===== config.mk =====
export PLATFORM = ihp-sg13g2
export DESIGN_NAME = avalon_lsu
export DESIGN_NICKNAME = d
export VERILOG_FILES = /design/src/rtl/avalon_lsu.sv
export SDC_FILE = /design/constraint.sdc
export NUM_CORES = 1
export LEC_CHECK = 0
export ABC_CLOCK_PERIOD_IN_PS = 3470
export BUFFER_PORTS_ARGS = -buffer_cell sg13g2_buf_2
export CORE_UTILIZATION = 40
export CTS_BUF_LIST = sg13g2_buf_8 sg13g2_buf_16
export CTS_CLUSTER_SIZE = 8
export DETAILED_ROUTE_END_ITERATION = 8
export GPL_TIMING_DRIVEN = 0
export PLACE_DENSITY = 0.64
export REMOVE_ABC_BUFFERS = 1
export SETUP_SLACK_MARGIN = 0.5
export SLEW_MARGIN = 20
export SYNTH_ARGS = -nofsm -noshare
export SYNTH_HDL_FRONTEND = slang
export SYNTH_SLANG_ARGS = --single-unit

===== constraint.sdc =====
create_clock -name clk -period 3.47 [get_ports clk]
set_input_delay 0.694 -clock clk [delete_from_list [all_inputs] [get_ports clk]]
set_output_delay 0.694 -clock clk [all_outputs]
set_load 0.005 [all_outputs]

===== src/rtl/avalon_lsu.sv =====
// Load/store unit bridging a CPU byte-addressed access to a 32-bit Avalon-MM master port.
// Handles lane selection, store replication, load extension, alignment checks and a stall timeout.
module avalon_lsu #(
    parameter int unsigned MAX_WAIT = 255
) (
    input  logic        clk,
    input  logic        reset,
    input  logic        req,
    input  logic [3:0]  op,
    input  logic [31:0] addr,
    input  logic [31:0] wdata,
    output logic        busy,
    output logic        done,
    output logic [31:0] rdata,
    output logic        err,
    output logic [1:0]  err_code,
    output logic [31:0] address,
    output logic        read,
    output logic        write,
    input  logic        waitrequest,
    output logic [31:0] writedata,
    output logic [3:0]  byteenable,
    input  logic [31:0] readdata
);

    localparam int unsigned CW = (MAX_WAIT < 2) ? 1 : $clog2(MAX_WAIT + 1);
    localparam logic [CW-1:0] WAIT_LAST = CW'(MAX_WAIT - 1);

    localparam logic [3:0] OP_LB  = 4'd0;
    localparam logic [3:0] OP_LBU = 4'd1;
    localparam logic [3:0] OP_LH  = 4'd2;
    localparam logic [3:0] OP_LHU = 4'd3;
    localparam logic [3:0] OP_LW  = 4'd4;
    localparam logic [3:0] OP_SB  = 4'd8;
    localparam logic [3:0] OP_SH  = 4'd9;
    localparam logic [3:0] OP_SW  = 4'd10;

    localparam logic [1:0] EC_ALIGN   = 2'd1;
    localparam logic [1:0] EC_ILLEGAL = 2'd2;
    localparam logic [1:0] EC_TIMEOUT = 2'd3;

    typedef enum logic [2:0] {IDLE, RD_REQ, RD_DATA, WR_REQ, FIN} state_t;
    typedef enum logic [1:0] {SZ_B, SZ_H, SZ_W, SZ_BAD} size_t;

    state_t          state_q, state_d;
    logic [CW-1:0]   wait_cnt, cnt_d;
    logic [3:0]      op_q;
    logic [1:0]      addr_lo_q;
    logic            read_d, write_d, done_d, err_d;
    logic [1:0]      err_code_d;
    logic            accept, load_rdata, timeout_c;
    size_t           size_c;
    logic            illegal_c, misaligned_c;
    logic [3:0]      be_c;
    logic [31:0]     wd_c, ext_c;
    logic [7:0]      lane_byte;
    logic [15:0]     lane_half;

    // Request decode: access size, legality, lane enables and replicated store data
    always_comb begin
        case (op)
            OP_LB, OP_LBU, OP_SB: size_c = SZ_B;
            OP_LH, OP_LHU, OP_SH: size_c = SZ_H;
            OP_LW, OP_SW:         size_c = SZ_W;
            default:              size_c = SZ_BAD;
        endcase
        illegal_c    = (size_c == SZ_BAD);
        misaligned_c = ((size_c == SZ_H) && addr[0]) || ((size_c == SZ_W) && (addr[1:0] != 2'b00));
        case (size_c)
            SZ_B:    be_c = 4'b0001 << addr[1:0];
            SZ_H:    be_c = addr[1] ? 4'b1100 : 4'b0011;
            SZ_W:    be_c = 4'b1111;
            default: be_c = 4'b0000;
        endcase
        case (size_c)
            SZ_B:    wd_c = {4{wdata[7:0]}};
            SZ_H:    wd_c = {2{wdata[15:0]}};
            default: wd_c = wdata;
        endcase
    end

    // Load result: pick the addressed lane(s) and extend per the captured op
    always_comb begin
        lane_byte = readdata[{addr_lo_q, 3'b000} +: 8];
        lane_half = addr_lo_q[1] ? readdata[31:16] : readdata[15:0];
        case (op_q)
            OP_LB:   ext_c = {{24{lane_byte[7]}}, lane_byte};
            OP_LBU:  ext_c = {24'd0, lane_byte};
            OP_LH:   ext_c = {{16{lane_half[15]}}, lane_half};
            OP_LHU:  ext_c = {16'd0, lane_half};
            default: ext_c = readdata;
        endcase
    end

    assign timeout_c = (MAX_WAIT != 0) && waitrequest && (wait_cnt == WAIT_LAST);

    always_ff @(posedge clk) begin
        if (reset) state_q <= IDLE;
        else       state_q <= state_d;
    end

    // Next state and next values of the registered outputs
    always_comb begin
        state_d    = state_q;
        read_d     = 1'b0;
        write_d    = 1'b0;
        done_d     = 1'b0;
        err_d      = 1'b0;
        err_code_d = err_code;
        cnt_d      = wait_cnt;
        accept     = 1'b0;
        load_rdata = 1'b0;
        case (state_q)
            IDLE: begin
                if (req) begin
                    if (illegal_c) begin
                        state_d    = FIN;
                        err_d      = 1'b1;
                        err_code_d = EC_ILLEGAL;
                    end else if (misaligned_c) begin
                        state_d    = FIN;
                        err_d      = 1'b1;
                        err_code_d = EC_ALIGN;
                    end else begin
                        accept = 1'b1;
                        cnt_d  = '0;
                        if (op[3]) begin
                            state_d = WR_REQ;
                            write_d = 1'b1;
                        end else begin
                            state_d = RD_REQ;
                            read_d  = 1'b1;
                        end
                    end
                end
            end
            RD_REQ, WR_REQ: begin
                if (!waitrequest) begin
                    if (state_q == RD_REQ) begin
                        state_d = RD_DATA;
                    end else begin
                        state_d = FIN;
                        done_d  = 1'b1;
                    end
                end else if (timeout_c) begin
                    state_d    = FIN;
                    err_d      = 1'b1;
                    err_code_d = EC_TIMEOUT;
                end else begin
                    read_d  = (state_q == RD_REQ);
                    write_d = (state_q == WR_REQ);
                    // Saturate so a disabled timeout never wraps the counter
                    cnt_d   = (wait_cnt == {CW{1'b1}}) ? wait_cnt : wait_cnt + CW'(1);
                end
            end
            RD_DATA: begin
                state_d    = FIN;
                done_d     = 1'b1;
                load_rdata = 1'b1;
            end
            FIN:     state_d = IDLE;
            default: state_d = IDLE;
        endcase
    end

    // Registered outputs and captured request fields
    always_ff @(posedge clk) begin
        if (reset) begin
            read       <= 1'b0;
            write      <= 1'b0;
            done       <= 1'b0;
            err        <= 1'b0;
            busy       <= 1'b0;
            err_code   <= 2'd0;
            wait_cnt   <= '0;
            rdata      <= 32'd0;
            address    <= 32'd0;
            writedata  <= 32'd0;
            byteenable <= 4'b0000;
            op_q       <= 4'd0;
            addr_lo_q  <= 2'd0;
        end else begin
            read     <= read_d;
            write    <= write_d;
            done     <= done_d;
            err      <= err_d;
            busy     <= (state_d != IDLE);
            err_code <= err_code_d;
            wait_cnt <= cnt_d;
            if (accept) begin
                op_q       <= op;
                addr_lo_q  <= addr[1:0];
                address    <= {addr[31:2], 2'b00};
                byteenable <= be_c;
                writedata  <= wd_c;
            end
            if (load_rdata) rdata <= ext_c;
        end
    end

endmodule


==> results of run 1 <==
how the worst max path moves through the flow:
stage,from,endpoint,slack (ns)
floorplan,req,wait_cnt[6],0.38
global placement,req,wait_cnt[6],-1.08
detailed placement,op[3],writedata[16],1.01
global route,op[3],writedata[11],1.22
finish,op[3],writedata[11],1.38
CTS,op[3],writedata[16],1.40
cell families after synthesis:
logic type / synth area share [%]
simple gates: 21.4
flops: 53.0
buf+inv: 4.68
compound gates: 17.4
mux: 3.41
other cells: 0.129
synth_stat cells (all sizes together), types with 14 or more instances:
cell	instances	area share (%)
nor2	71	4.6
nor3	33	2.7
o21ai	54	4.3
and2	16	1.3
nor2b	25	2.0
mux2	19	3.1
nand2	117	7.5
a22oi	14	1.3
a21oi	97	7.8
a221oi	20	2.6
buf	59	4.2
dfrbpq	122	53
routing by layer:
| layer | global-route usage [%] | vias to the layer above | share of wire (%) |
|---|---|---|---|
| Metal1 | - | 3219 | - |
| Metal3 | 16.2 | 66 | 50 |
| Metal2 | 21.7 | 2666 | 49 |
| Metal5 | 0 | - | 0 |
| Metal4 | 0 | 0 | 1.1 |
worst max-delay path, stage by stage:
cell and delay (ns):
buf_2 0.06, buf_1 0.13, buf_1 0.17, o21ai_1 0.14, nand2_1 0.11, a21oi_1 0.13, buf_1 0.16, buf_1 0.15
buf_1 0.21, buf_1 0.20, nor2_1 0.06, nor3_1 0.10
report_power, final:
group | internal (W) | switching [W]
sequential | 0.00202 | 0.0000302
clock | 0.00137 | 0.000539
combinational | 0.000154 | 0.000198
total | 0.00354 | 0.000767
per-stage QoR:
stage          std cells  setup WS [ns]  TNS (ns)  utilization [%]  hold slack (ns)
4_1_cts             1114           1.40         0             56.4            0.296
2_1_floorplan        770          0.380         0                -            0.275
3_3_place_gp         978          -1.08    -60.02             48.7            0.281
6_report            1114           1.38         0             56.4            0.293
5_1_grt             1114           1.22         0             56.4            0.307
3_5_place_dp        1059           1.01         0             50.8            0.290
area by class of cell:
| type | instances | area, um^2 |
|---|---|---|
| multi-input combinational | 514 | 4760 |
| sequential | 122 | 5980 |
| tie | 124 | 900 |
| clock buffer | 49 | 1500 |
| inverter | 10 | 54.4 |
| timing repair buffer | 289 | 2470 |
| clock inverter | 6 | 32.7 |
| fill | 1616 | 12200 |
registers in the layout (all words and copies together) (netlist names), 2 cells and up:
name and cells:
addr_lo_q 2, rdata 32, address 30, err_code 2, state_q 3, op_q 4, byteenable 4, wait_cnt 8
writedata 32
==> impl_metrics.yaml, run 1 <==
job:
  maxCapViolations: 0
global_route:
  grt_pass1_vias: 6390
  grt_max_degree: 17
  antenna_found_initial: 0
  grt_overflow: 0
  grt_pass1_wl_mm: 43.7
  track_usage_pct: 9.35
cts:
  cts-buffers-inserted: 49
  holdBufCountCts: 0
  cts_resized: 0
  clock_sinks: 122
  root_buffer: "buf_8"
  insertion_delay_ns: 0.37
  cts_tree: "built"
  ctsHtreeMaxLevel: 5
  cts_setup_buffers: 0
  clk_pin_slew_ns: 0.02
  cts.path.max_buffers: 3
worst_setup_path:
  r2r_slack_ns: 1.52
  arrival_ns: 2.32
  crit_path_end_kind: "flop"
  worstReg2RegEnd: "rdata[26]"
  critPathRequiredTime_ns: 3.70
  ff2ff_path_depth: 9
  start_kind: "input pin"
  reg2reg_from: "addr_lo_q[1]"
  critPathKind: "in2reg"
  cp_max_fo: 8
sta:
  drv_slew: 0
  skew_ns: 0.00505
  fin_crit_ns: 2.09
  rsz0062_at_grt: "no"
  max_freq_mhz: 479
  max-slew-margin-rel_pct: 83.9
  drv_fanout: 1
  fin_crit_sh_pct: 60.1
  finalHoldViolCount: 0
  worst_pin_slew_ns: 0.405
  setup_viol: 0
worst_hold_path:
  holdCritStartpoint: "byteenable[2]"
  min_to: "byteenable[2]"
  hold_class: "reg2reg"
  hold_depth: 2
detailed_routing:
  wire_per_inst_um: 25.8
  drtIter0Drc: 242
  dr.pass1.iters: 4
  drc: 0
  vias_per_cell: 5.34
  wl_metal3_mm: 14.2
  ant_nets: 0
  drt_wl_total_mm: 28.7
  vias: 5951
  wl_metal4_um: 325
  wl_metal2_mm: 14.2
floorplanning:
  die_y_um: 203
  row_count: 44
  dieArea_mm2: 0.0412
  initial_core_util_pct: 40.5
  ioPinCount: 211
  coreArea_mm2: 0.0279
  fp.dieW_um: 203
  taps: 0
power:
  total_power_w: 0.00431
  p_leak_nw: 844
  powerDensity_mw_per_mm2: 274
  ir_drop_mv: 7.35
outcome:
  status: "complete, but fails checks"
  failed_checks: "fanout limit"
logic_synthesis:
  ys_types: 30
  syn_inst: 707
  ys_seq_elements: 122
  syn_area_mm2: 0.0113
  synth_ff_type: "dfrbpq_1"
  yosys_warnings: 1
  synth.avg_cell_area_um2: 16.0
  synth_seq_area_share_pct: 53.0
final_layout:
  mostFrequentLayoutCells: "buf_2, dfrbpq_1, tiehi"
  final_nets: 1214
  n_antenna_cell: 0
  area.growth.synth_to_final_pct: 39.2
  design_area_mm2: 0.0157
  layout_commonest_cell: "buf_2"
  drive_gt1_share_pct: 23.3
place:
  hpwl_mm: 22.6
  dpl-instance-area_mm2: 0.0142
  gp_congestion: 0.573
  io_buffers: 208
Power figures use the tool's default switching activity.
==> inputs of run 2 (changes only) <==
--- a/config.mk
+++ b/config.mk
@@ -5,14 +5,14 @@
 export SDC_FILE = /design/constraint.sdc
 export NUM_CORES = 1
 export LEC_CHECK = 0
-export ABC_CLOCK_PERIOD_IN_PS = 3470
+export ABC_CLOCK_PERIOD_IN_PS = 1700
 export BUFFER_PORTS_ARGS = -buffer_cell sg13g2_buf_2
 export CORE_UTILIZATION = 40
 export CTS_BUF_LIST = sg13g2_buf_8 sg13g2_buf_16
 export CTS_CLUSTER_SIZE = 8
 export DETAILED_ROUTE_END_ITERATION = 8
 export GPL_TIMING_DRIVEN = 0
-export PLACE_DENSITY = 0.64
+export PLACE_DENSITY = 0.67
 export REMOVE_ABC_BUFFERS = 1
 export SETUP_SLACK_MARGIN = 0.5
 export SLEW_MARGIN = 20
==> constraint.sdc (replaced) <==
create_clock -name clk -period 1.7 [get_ports clk]
set_input_delay 0.34 -clock clk [delete_from_list [all_inputs] [get_ports clk]]
set_output_delay 0.34 -clock clk [all_outputs]
set_load 0.005 [all_outputs]
==> impl_metrics.yaml, run 2 (synthesized netlist as in run 1, its figures left out) <==
final_layout:
  design_area_mm2: 0.0170
  reg_top3: "rdata x32, writedata x32, address x30"
  mostFrequentLayoutCells: "buf_2, tiehi, dfrbpq_1"
  n_antenna_cell: 0
  final_util_pct: 61.1
  area.growth.synth_to_final_pct: 50.9
  layout_commonest_cell: "buf_2"
  drive_gt1_share_pct: 32.5
  final_nets: 1255
detailed_routing:
  wl_metal3_mm: 14.4
  drtIter0Drc: 256
  drt_wl_total_mm: 30.1
  wire_per_inst_um: 26.1
  vias: 6226
  wl_metal2_mm: 15.2
  dr.pass1.iters: 5
  vias_per_cell: 5.39
  drc: 0
  wl_metal4_um: 489
  ant_nets: 0
power:
  switchingPower_w: 0.00164
  p_clk_share_pct: 43.5
  powerDensity_mw_per_mm2: 529
  p_int_w: 0.00736
  p_leak_nw: 805
  seq_power_share_pct: 46.4
  ir_drop_mv: 10.4
  swShare_pct: 18.2
  combPwrFrac_pct: 10.0
worst_setup_path:
  critPathRequiredTime_ns: 1.94
  cp_cell_sequence: "buf_8, buf_16, buf_16, mux4_1, buf_1, nand3b_1, buf_1, buf_1, buf_1, buf_2, a21oi_2"
  slowest_delay_ns: 0.22
  cp_max_fo: 5
  arrival_ns: 1.49
  start_kind: "flop"
  crit_path_end_kind: "flop"
  critPathKind: "reg2reg"
  critPathSlowestCell: "mux4_1"
  cp_common_cell: "buf_1"
cts:
  ctsHtreeMaxLevel: 5
  cts-buffers-inserted: 49
  insertion_delay_ns: 0.37
  root_buffer: "buf_8"
  cts.path.max_buffers: 3
  clock_sinks: 122
  cts_tree: "built"
  clk_pin_slew_ns: 0.02
floorplanning:
  die_y_um: 203
  initial_core_util_pct: 40.5
  fp.dieW_um: 203
  taps: 0
  dieArea_mm2: 0.0412
  ioPinCount: 211
  row_count: 44
  coreArea_mm2: 0.0279
sta:
  drv_slew: 0
  skew_ns: 0.00561
  drv_fanout: 1
  max_freq_mhz: 799
  finalHoldViolCount: 0
  setup_slack_ns: 0.448
  fin_setup_tns_ns: 0
  max-slew-margin-rel_pct: 89.1
  setup_viol: 0
  fin_crit_ns: 1.25
  fin_crit_sh_pct: 73.7
  rsz0062_at_grt: "yes"
  worst_pin_slew_ns: 0.274
job:
  maxCapViolations: 0
global_route:
  grt_max_degree: 17
  grt_pass1_wl_mm: 45.0
  track_usage_pct: 9.58
  grt_overflow: 0
  grt_pass1_vias: 6573
  antenna_found_initial: 0
place:
  gp_congestion: 0.575
  io_buffers: 208
  place_ws_ns: -0.412
  hpwl_mm: 22.8
  dpl-instance-area_mm2: 0.0141
worst_hold_path:
  hold_class: "in2reg"
outcome:
  status: "complete, but fails checks"
  failed_checks: "fanout limit"
[run 2: critical path: cells and delay by family, from the launching register on]
family	cells	cell delay, ns
flip-flops	1	0.18
AO/OA/AOI/OAI	1	0.05
AND/OR/NAND/NOR	1	0.10
multiplexers	1	0.22
buffers and inverters	8	0.58
[run 2: path summary, 6_finish.rpt]
kind | slack [ns] | cells after the start | startpoint | to
setup reg to reg | 0.45 | 11 | addr_lo_q[1] | rdata[7]
setup / recovery | 0.45 | 11 | addr_lo_q[1] | rdata[7]
hold / removal | 0.15 | 3 | addr[11] | address[11]
hold reg to reg | 0.29 | 2 | address[2] | address[2]
[run 2: area by class of cell]
type	count	area (um^2)
fill	1479	10800
sequential	122	5990
multi-input combinational	514	4960
timing repair buffer	330	3590
clock buffer	49	1500
tie	124	900
inverter	10	54.4
clock inverter	6	32.7
[run 2: through the flow]
stage                     total power [W]  std cells  hold slack (ns)
final                             0.00900       1155            0.145
after global routing              0.00929       1155            0.116
after CTS                         0.00895       1136            0.120
after detailed placement          0.00492       1054            0.290
after global placement            0.00490        978            0.277
after floorplan                   0.00455        770            0.275
[run 2: power groups by stage]
| stage | Sequential (W) | Combinational (W) | Clock, W |
|---|---|---|---|
| after global placement | 0.00420 | 0.000700 | 0 |
| final | 0.00418 | 0.000901 | 0.00392 |
| after floorplan | 0.00420 | 0.000349 | 0 |
| after CTS | 0.00418 | 0.000809 | 0.00396 |
| after global routing | 0.00419 | 0.000987 | 0.00411 |
| after detailed placement | 0.00421 | 0.000712 | 0 |
[run 2: routing by layer]
metal   share of wire (%)  track usage, %  up-vias
Metal2                 51            22.6     2818
Metal3                 48            16.4      110
Metal4                1.6               0        0
Metal1                  -               -     3298
Metal5                  0               0        -
[run 2: repair_timing]
action / CTS / global route
hold endpoints to repair: 0 / 0
resized for setup: 117 / 66
hold buffers: 0 / 0
pin swaps: 15 / 19
endpoints found under the setup margin: 120 / 105
setup buffers: 27 / 19
